[config.mk]
export PLATFORM = asap7
export DESIGN_NAME = pipe_fifo
export DESIGN_NICKNAME = d
export VERILOG_FILES = /design/src/rtl/pipe_pkg.sv /design/src/rtl/pipe_fifo_ptr.sv /design/src/rtl/pipe_fifo.sv
export SDC_FILE = /design/constraint.sdc
export NUM_CORES = 1
export LEC_CHECK = 0
export ABC_AREA = 1
export CELL_PAD_IN_SITES_DETAIL_PLACEMENT = 0
export CELL_PAD_IN_SITES_GLOBAL_PLACEMENT = 1
export CORE_ASPECT_RATIO = 2
export CORE_MARGIN = 2.5
export CORE_UTILIZATION = 25
export CORNER = TC
export DETAILED_ROUTE_END_ITERATION = 8
export DONT_BUFFER_PORTS = 1
export PLACE_DENSITY_LB_ADDON = 0.1
export SETUP_SLACK_MARGIN = 20.0
export SLEW_MARGIN = 10
export SYNTH_ARGS = -nofsm -noshare
export SYNTH_HDL_FRONTEND = slang
export SYNTH_HIERARCHICAL = 1
export SYNTH_MINIMUM_KEEP_SIZE = 0
export SYNTH_SLANG_ARGS = --single-unit
[constraint.sdc]
# times in ps, capacitances in fF
create_clock -name clk -period 330 [get_ports clk]
set_input_delay 66 -clock clk [delete_from_list [all_inputs] [get_ports clk]]
set_output_delay 66 -clock clk [all_outputs]
set_load 2 [all_outputs]
[src/rtl/pipe_pkg.sv]
// Shared defaults and width helpers for the pipeline buffer.
// Pointers are log2(depth) bits wide; the occupancy count needs one more bit.
package pipe_pkg;

    localparam int PIPE_WIDTH = 32;
    localparam int PIPE_DEPTH = 4;

    function automatic int ptr_bits(input int depth);
        return $clog2(depth);
    endfunction

endpackage

[src/rtl/pipe_fifo_ptr.sv]
// Wrapping buffer pointer with synchronous clear and increment enable.
// Wraps naturally because the depth is a power of two.
module pipe_fifo_ptr
    import pipe_pkg::*;
#(
    parameter  int DEPTH = PIPE_DEPTH,
    localparam int PW    = ptr_bits(DEPTH)
) (
    input  logic          clk,
    input  logic          reset,
    input  logic          clear,
    input  logic          inc,
    output logic [PW-1:0] ptr
);

    always_ff @(posedge clk or negedge reset) begin
        if (!reset) begin
            ptr <= '0;
        end else if (clear) begin
            ptr <= '0;
        end else if (inc) begin
            ptr <= ptr + PW'(1);
        end
    end

endmodule

[src/rtl/pipe_fifo.sv]
// Valid/ready pipeline buffer. All outputs decode from registered state,
// so the consumer's ready never reaches the producer combinationally.
module pipe_fifo
    import pipe_pkg::*;
#(
    parameter  int WIDTH = PIPE_WIDTH,
    parameter  int DEPTH = PIPE_DEPTH,
    localparam int PW    = ptr_bits(DEPTH),
    localparam int CW    = PW + 1
) (
    input  logic             clk,
    input  logic             reset,
    input  logic             flush,
    input  logic             in_valid,
    output logic             in_ready,
    input  logic [WIDTH-1:0] in_data,
    output logic             out_valid,
    input  logic             out_ready,
    output logic [WIDTH-1:0] out_data,
    output logic [CW-1:0]    count
);

    logic [WIDTH-1:0] mem [DEPTH];
    logic [PW-1:0]    wr_ptr;
    logic [PW-1:0]    rd_ptr;
    logic             push;
    logic             pop;

    assign in_ready  = (count != CW'(DEPTH));
    assign out_valid = (count != '0);
    assign out_data  = mem[rd_ptr];
    assign push      = in_valid && in_ready;
    assign pop       = out_valid && out_ready;

    pipe_fifo_ptr #(.DEPTH(DEPTH)) u_wr_ptr (
        .clk   (clk),
        .reset (reset),
        .clear (flush),
        .inc   (push),
        .ptr   (wr_ptr)
    );

    pipe_fifo_ptr #(.DEPTH(DEPTH)) u_rd_ptr (
        .clk   (clk),
        .reset (reset),
        .clear (flush),
        .inc   (pop),
        .ptr   (rd_ptr)
    );

    // Flush leaves storage intact; only the pointers and count are discarded.
    always_ff @(posedge clk or negedge reset) begin
        if (!reset) begin
            for (int i = 0; i < DEPTH; i++) begin
                mem[i] <= '0;
            end
        end else if (push && !flush) begin
            mem[wr_ptr] <= in_data;
        end
    end

    always_ff @(posedge clk or negedge reset) begin
        if (!reset) begin
            count <= '0;
        end else if (flush) begin
            count <= '0;
        end else begin
            case ({push, pop})
                2'b10:   count <= count + CW'(1);
                2'b01:   count <= count - CW'(1);
                default: count <= count;
            endcase
        end
    end

endmodule

==> results of run 1 <==
==> worst min-delay path by stage <==
stage / cells after the start / start / endpoint
2_1_floorplan: 0 / reset / count[0]
4_1_cts: 3 / flush / count[2]
6_report: 2 / reset / count[1]
3_5_place_dp: 0 / reset / count[2]
3_3_place_gp: 0 / reset / count[2]
5_1_grt: 2 / reset / count[1]
==> cell families (layout without fill, tap and decap cells) <==
group,count (synthesis),count (layout),share of synthesized area (%)
flops,135,135,50.23
compound gates,270,270,26.30
other cells,3,135,0.1288
simple gates,196,196,17.60
buf+inv,64,124,5.738
==> through the flow <==
stage               total power [mW]  utilization (%)  TNS [ps]
floorplan                      1.143                -         0
global placement               1.200            27.86         0
detailed placement             1.203            27.86         0
CTS                            1.933            30.78    -757.1
global route                   1.999            31.41    -979.9
finish                         1.925            31.41    -543.7
==> critical path, delay by kind of cell, from the launching register on <==
family / cells / cell delay [ps]
simple gates: 1 / 18
compound gates: 2 / 50
flops: 1 / 71
buf+inv: 3 / 62
==> layout make-up <==
type                            count  share of cell area, %
Clock buffer                       25                  5.413
Multi-Input combinational cell    466                  36.00
Sequential cell                   135                  40.86
Clock inverter                      7                 0.5006
Tap cell                          208                  4.843
Tie cell                          135                  4.715
Timing Repair Buffer               73                  6.857
Inverter                           19                 0.8149
==> timing repair <==
action,4_1_cts,5_1_grt
cloned,2,3
endpoints found under the setup margin,32,59
setup buffers,4,5
hold endpoints to repair,268,31
hold buffers,35,2
pin swaps,18,9
==> report_power, final <==
| group | switching (mW) | total, mW | internal, mW |
|---|---|---|---|
| sequential | 0.110 | 0.771 | 0.661 |
| clock | 0.235 | 0.675 | 0.440 |
| combinational | 0.241 | 0.478 | 0.237 |
==> registers in the layout, indices dropped and copies added, names as in the netlist <==
signal	cells
count	3
mem	128
u_rd_ptr/ptr	2
u_wr_ptr/ptr	2
==> cells in the mapped netlist, drive strengths merged <==
cell type and n:
NAND2 176, DFFASRHQN 135, AO21 129, OAI21 72, OA21 64, BUF 45, INV 19, NOR2 12
AOI21 5, AND2 3, AND3 3, TIEHI 3, OR3 2
==> routing by layer <==
layer	vias to the layer above	part of all wire, %
M3	221	53
M1	2446	-
M4	36	7.3
M7	-	0
M5	0	2.1
M2	3954	38
M6	0	0
==> run summary, run 1 <==
Status = finished, violations left
Failing checks = setup timing
YS warnings = 34
CP Launch Point = u_rd_ptr/ptr[0]
Clk pin slew, worst setup/hold paths = 12 ps
Pin count of the biggest net entering global routing = 136
Register area = 51.18 sq um
TritonRoute pass-1 iters = 3
FF+latch count, synth = 135
Reg2reg setup slack = 40 ps
Finished Layout Cells = 1068
Worst r2r path cells = 8
Die Ht = 33.55 microns
Leading post-synthesis cells by cell area = DFFASRHQNx1, NAND2x1, AO21x1
Grt M2 use = 9.820%
M3 WL = 1.372 mm
Placement Cell Area = 111.1 sq um
Post-synthesis cell type count = 20
Final Cell Area = 125.2 sq um
Placed cells = 983
Worst VDD drop = 4.411 mV
Fin nets = 884
First-pass GRT wire length = 3.783 mm
CTS tree = done
Synth Cell Area = 101.9 sq um
Area Overhead vs Synth = 22.92%
Worst EP required = 264 ps
Clock latency on the worst-skew pair = 78 ps
Largest area contributor in the netlist = DFFASRHQNx1
Final WS setup = -20.79 ps
Clk buf depth = 2
Post-placement setup slack = 22.80 ps
Leak = 92.26 nW
Max Slew Vio Count = 0
Htree depth = 4
M2 wire length = 976 microns
Top-Level Pins = 74
DRC violations left = 0
IO buf count = 0
Register area share after synthesis = 50.23%
Footprint of the multi-input gates = 45.08 sq um
FF-to-FF End = mem[10]
Vias = 6657
Crit path cell chain = INVx4 -> INVx6 -> BUFx12f -> AO21x1 -> AO21x1 -> NAND2x2
Total gr overflow = 0
Most common cell after layout, fill and taps aside = NAND2x1
RSZ-0062 raised after global routing = yes
DP Wirelength = 1.603 mm
Total track usage = 4.806%
Fmax = 2.851 GHz
Crit path capture type = output pin
M4 Track Usage GR = 1.964%
Critical path endpoint = out_data[18]
Post-Syn Area per Cell = 0.1525 sq um
Antenna diodes = 0
Period minus WS final = 350.8 ps
PD cells = 15370 nW/um^2
Slowest-stage cell, CP = DFFASRHQNx1
CP Max Fanout = 12
Crit path DAT = 285 ps
GRT Max-Usage Layer = M3
Max-Cap Viols = 0
Setup violators final = 32
M3 global-route usage = 10.19%
Final hold violation count = 0
GP Congestion = 0.5157
Num CTS Buffers = 17
Via/cell ratio = 6.233
Clk_skew = 5.699 ps
Slew at the pin closest to its max-slew limit = 92.11 ps
Share of cells above drive strength 1 = 22.67%
Root Buffer = BUFx8
Fill count = 1856
Wire length on M4 = 190 microns
Clk sink count = 135
Setup CP Type = flop to output pin
Crit-path most repeated cell = AO21x1
Starting Density = 25.55%
HP Class = primary input to async pin
Die area = 646.6 sq um
Synth Instances = 668
Vias in the first global route = 6270
DRT antenna net count = 0
Drt first-iter violations = 102
Slew HR = 71.21%
Die width = 19.27 microns
Crit share post-route = 106.3%
FP Rows = 104
DRT Wirelength = 2.595 mm
Final Hold Slack = 7.283 ps
Crit start category = flop
Reg2reg start = count[0]
Most frequent cells in the layout = NAND2x1, DFFASRHQNx1, TIEHIx1
Avg WL per Cell = 2.430 microns
Core area = 398.8 sq um
Yosys top cell area share = 50.23%
Max incr delay on CP = 71 ps
(Power assumes the default switching activity.)
==> run 2, diff against run 1 <==
ABC_AREA = 0   (was 1)
SKIP_LAST_GASP = 1   (was default)
==> run summary, run 2 <==
Via/cell ratio = 6.540
Final Cell Area = 130.8 sq um
DRT antenna net count = 0
Period minus WS final = 363.3 ps
Worst r2r path cells = 6
Clk sink count = 135
Most frequent cells in the layout = INVx1, DFFASRHQNx1, TIEHIx1
Placement Cell Area = 115.8 sq um
Vias in the first global route = 7056
Slew HR = 64.87%
Crit path cell chain = INVx4 -> BUFx12f -> BUFx24 -> NAND2x1 -> OA211x2 -> AO21x2
Core area = 412.6 sq um
CP Max Fanout = 7
Avg WL per Cell = 2.883 microns
HP Class = primary input to async pin
Largest area contributor in the netlist = DFFASRHQNx1
M2 wire length = 1.327 mm
Reg2reg setup slack = 39 ps
Crit share post-route = 110.1%
Slew at the pin closest to its max-slew limit = 112.4 ps
Vias = 7822
Total track usage = 6.186%
Max-Cap Viols = 0
Post-synthesis cell type count = 22
Clock latency on the worst-skew pair = 82 ps
FF-to-FF End = mem[60]
RSZ-0062 raised after global routing = yes
Total power = 1.916 mW
YS warnings = 34
Register area share after synthesis = 48.78%
Async set-reset flop share out of synthesis = 100.0%
FF+latch count, synth = 135
Total gr overflow = 0
Worst EP required = 264 ps
Clk_skew = 9.296 ps
Die area = 661.9 sq um
TritonRoute pass-1 iters = 4
Reg2reg start = count[0]
Wire length on M4 = 254 microns
PD cells = 14650 nW/um^2
Root Buffer = BUFx8
Slowest-stage cell, CP = DFFASRHQNx1
Share of cells above drive strength 1 = 30.49%
Setup CP Type = flop to output pin
Area Overhead vs Synth = 24.69%
Num CTS Buffers = 17
Crit path capture type = output pin
DRT Wirelength = 3.448 mm
Max incr delay on CP = 71 ps
Antenna diodes = 0
Synth Cell Area = 104.9 sq um
Post-synth top cells = INVx1, DFFASRHQNx1, OR3x1
Synth Instances = 798
Clk pin slew, worst setup/hold paths = 13 ps
M3 WL = 1.797 mm
Yosys top cell area share = 48.78%
Crit start category = flop
Leak = 98.80 nW
Most common flop cell mapped by yosys = DFFASRHQNx1
Fmax = 2.752 GHz
Die width = 19.49 microns
First-pass GRT wire length = 4.838 mm
Post-Syn Area per Cell = 0.1315 sq um
Largest regs = mem x128, count x3
DRC violations left = 0
Worst VDD drop = 4.940 mV
Critical path endpoint = out_data[25]
Failing checks = setup timing
Setup violators final = 32
FP Rows = 106
Final hold violation count = 0
IO buf count = 0
Clk buf depth = 2
CTS tree = done
Max FFs per register = 128
Final WS setup = -33.34 ps
Cell with the most instances after synthesis = INVx1
Fin nets = 1008
Max Slew Vio Count = 0
Top-Level Pins = 74
Status = finished, violations left
Most common cell after layout, fill and taps aside = INVx1
Starting Density = 25.43%
GP Congestion = 0.5111
Leading post-synthesis cells by cell area = DFFASRHQNx1, OA21x2, OR3x1
Crit path DAT = 297 ps
Pin count of the biggest net entering global routing = 136
Drt first-iter violations = 123
Die Ht = 33.97 microns
Htree depth = 4
DP Wirelength = 1.873 mm
CP Launch Point = u_rd_ptr/ptr[1]
Most flops, register = mem
[run 2: changes by cell type after synthesis, moves of 6 or more]
cell,before,now
BUFx6f,7,0
NOR2x1,7,38
NAND2x1,170,35
OA211x2,0,34
BUFx2,32,52
BUFx12f,6,0
INVx1,17,140
OA21x2,64,97
OR3x1,2,105
BUFx3,0,7
AO21x1,129,99
AND3x1,1,35
OAI21x1,72,1
[run 2: stage by stage]
step                      hold slack, ps  instances  utilization (%)  worst slack (ps)  setup TNS, ps
after detailed placement           50.52       1111            28.05             33.62              0
after global routing             -0.5436       1196            31.70            -45.15          -1347
after global placement             51.16       1111            28.05             32.73              0
final                              2.712       1196            31.70            -33.34         -941.8
after floorplan                    44.84        930                -             45.68              0
after CTS                        0.07646       1189            31.24            -37.53          -1114
[run 2: repair_timing]
action,4_1_cts,5_1_grt
hold buffers,33,2
endpoints found under the setup margin,32,33
gates cloned,8,2
endpoints found under the hold margin,172,15
pin swaps,7,7
setup buffers,6,1
[run 2: final cells by class]
type / count / area (sq um)
flip-flops and latches: 135 / 51.18
repair buffers: 81 / 9.900
tie cells: 135 / 5.905
inverters: 145 / 6.444
clock inverters: 5 / 0.3791
well taps: 212 / 6.182
clock buffers: 27 / 6.765
multi-input cells: 456 / 44.08
fillers: 2118 / 281.8
[run 2: logic make-up after synthesis]
| group | after synthesis | synth area share [%] |
|---|---|---|
| AOI/OAI and AO/OA | 235 | 22.08 |
| and+or+nand+nor | 218 | 18.25 |
| buffers and inverters | 204 | 10.31 |
| DFF | 135 | 48.78 |
| xor gates and xnor gates | 3 | 0.4586 |
| other | 3 | 0.1251 |
[run 2: worst min path at each step]
stage	from	endpoint	cells past startpoint	slack (ps)
after floorplan	reset	count[0]	0	45
after detailed placement	reset	mem[47]	0	51
after CTS	in_data[30]	mem[30]	2	0.08
final	reset	mem[45]	2	3
after global routing	reset	mem[45]	2	-0.5
after global placement	reset	mem[47]	0	51
[run 2: report_power, final]
group / total (mW) / internal [mW] / switching [mW]
clock network: 0.663 / 0.429 / 0.234
logic: 0.527 / 0.287 / 0.240
registers: 0.726 / 0.635 / 0.0911
[run 2: layer usage]
| layer | vias up | GRT usage, % | share of wire (%) |
|---|---|---|---|
| M7 | - | 0 | 0 |
| M6 | 0 | 0 | 0 |
| M4 | 47 | 2.408 | 7.4 |
| M5 | 0 | 1.415 | 2.0 |
| M3 | 318 | 13.25 | 52 |
| M1 | 2824 | - | - |
| M2 | 4633 | 12.80 | 38 |
[run 2: worst max-delay path, delay by kind of cell (launching register included)]
| family | cells | cell delay (ps) |
|---|---|---|
| buffers and inverters | 3 | 69 |
| AOI/OAI and AO/OA | 2 | 64 |
| DFF | 1 | 71 |
| and+or+nand+nor | 1 | 9 |
==> run 3, diff against run 2 <==
clock period = 295 ps   (was 330 ps; I/O delays follow)
==> run summary, run 3 (synthesis results as in run 2) <==
Drt first-iter violations = 131
Pin count of the biggest net entering global routing = 136
Crit share post-route = 118.3%
DRC violations left = 0
Crit path capture type = output pin
PD cells = 16150 nW/um^2
Slew HR = 53.61%
Reg2reg start = count[1]
Vias = 7868
Final hold violation count = 0
Status = finished, violations left
CP Launch Point = u_rd_ptr/ptr[1]
HP Class = primary input to flop
Clk pin slew, worst setup/hold paths = 14 ps
DRT antenna net count = 0
Max-Cap Viols = 0
RSZ-0062 raised after global routing = yes
DRT Wirelength = 3.344 mm
Worst r2r path cells = 6
Slew at the pin closest to its max-slew limit = 148.4 ps
Worst VDD drop = 4.442 mV
Register area = 51.18 sq um
Most common cell after layout, fill and taps aside = INVx1
Clk_skew = 6.425 ps
Most frequent cells in the layout = INVx1, DFFASRHQNx1, TIEHIx1
Die width = 19.49 microns
Num CTS Buffers = 17
Total gr overflow = 0
Clk sink count = 135
Post-placement setup slack = 12.44 ps
Period minus WS final = 349.1 ps
Critical path endpoint = out_data[6]
IO buf count = 0
Finished Layout Cells = 1214
Fill count = 2045
Failing checks = setup timing
CTS tree = done
Avg WL per Cell = 2.755 microns
Crit path cell chain = BUFx3 -> INVx6 -> BUFx12f -> NAND2x2 -> OA211x2 -> AO21x2
Vias in the first global route = 7238
Hold Path Stages = 2
FF-to-FF End = mem[113]
Leak = 97.74 nW
Setup_tns = -1592 ps
FP Rows = 106
Placed cells = 1122
Via/cell ratio = 6.481
Slowest-stage cell, CP = DFFASRHQNx1
Worst Hold Launch = in_data[16]
Setup CP Type = flop to output pin
First-pass GRT wire length = 4.785 mm
Root Buffer = BUFx8
Area Overhead vs Synth = 24.75%
Crit path DAT = 290 ps
Top-Level Pins = 74
CP Max Fanout = 8
Most flops, register = mem
Share of cells above drive strength 1 = 28.84%
Clock latency on the worst-skew pair = 79 ps
GP Congestion = 0.5162
Htree depth = 4
Footprint of the multi-input gates = 43.11 sq um
Setup violators final = 32
DP Wirelength = 1.903 mm
Core area = 412.6 sq um
Reg2reg setup slack = 28 ps
Final WS setup = -54.11 ps
Antenna diodes = 0
Die Ht = 33.97 microns
Clk buf depth = 2
Die area = 661.9 sq um
Max FFs per register = 128
Worst EP required = 236 ps
TritonRoute pass-1 iters = 3
Max incr delay on CP = 60 ps
Total track usage = 6.062%
Fin nets = 1027
Crit start category = flop
Starting Density = 25.43%
Fmax = 2.864 GHz
Largest regs = mem x128, count x3
Max Slew Vio Count = 0
## run 3: cell types whose count changed in the layout (fill, tap and decap cells not counted), moves of 6 or more
cell	change
AO21x1	+18
AO21x2	-18
BUFx2	+6
NAND2x1	+12
NAND2x2	-12
## run 3: final cells by class
| cell class | instances | area share [%] |
|---|---|---|
| repair buffers | 98 | 8.310 |
| multi-input cells | 456 | 32.94 |
| clock inverters | 9 | 0.6015 |
| tie cells | 135 | 4.512 |
| repair inverters | 2 | 0.1337 |
| clock buffers | 22 | 4.712 |
| well taps | 212 | 4.723 |
| inverters | 145 | 4.968 |
| flip-flops and latches | 135 | 39.10 |
## run 3: critical path: cells and delay by family, from the launching register on
kind | cells | cell delay, ps
AND/OR/NAND/NOR | 1 | 8
flip-flops | 1 | 60
buffers and inverters | 3 | 69
AO/OA/AOI/OAI | 2 | 66
## run 3: repair_timing
action | in CTS | in global routing
pin swaps | 1 | 2
endpoints found under the setup margin | 56 | 128
gates cloned | 8 | 0
setup buffers | 6 | 2
hold endpoints to repair | 183 | 7
hold buffers | 39 | 4
## run 3: power breakdown
group          switching (mW)  internal, mW  leakage, nW
clock                   0.269         0.453         10.6
sequential             0.0941         0.711         23.6
combinational           0.270         0.318         63.5
total                   0.633          1.48         97.7
## run 3: worst min-delay path by stage
stage               end
2_1_floorplan  count[0]
3_3_place_gp   mem[112]
3_5_place_dp   mem[109]
4_1_cts        mem[103]
5_1_grt         mem[80]
6_report        mem[80]
## run 3: per-stage QoR
step,hold slack (ps),cell area (sq um),power [mW],util [%]
finish,5.805,130.9,2.114,31.72
global route,0.7025,130.9,2.195,31.72
CTS,0.04161,128.7,2.127,31.18
detailed placement,43.24,116.4,1.365,28.22
global placement,43.86,116.4,1.369,28.22
floorplan,37.84,110.7,1.294,-
## run 3: per-layer routing
layer / vias to the layer above / wire [microns] / global-route usage, %
M7: - / 0 / 0
M6: 0 / 0 / 0
M5: 0 / 76 / 1.582
M4: 43 / 240 / 2.239
M3: 325 / 1719 / 12.95
M2: 4639 / 1307 / 12.52
M1: 2861 / - / -
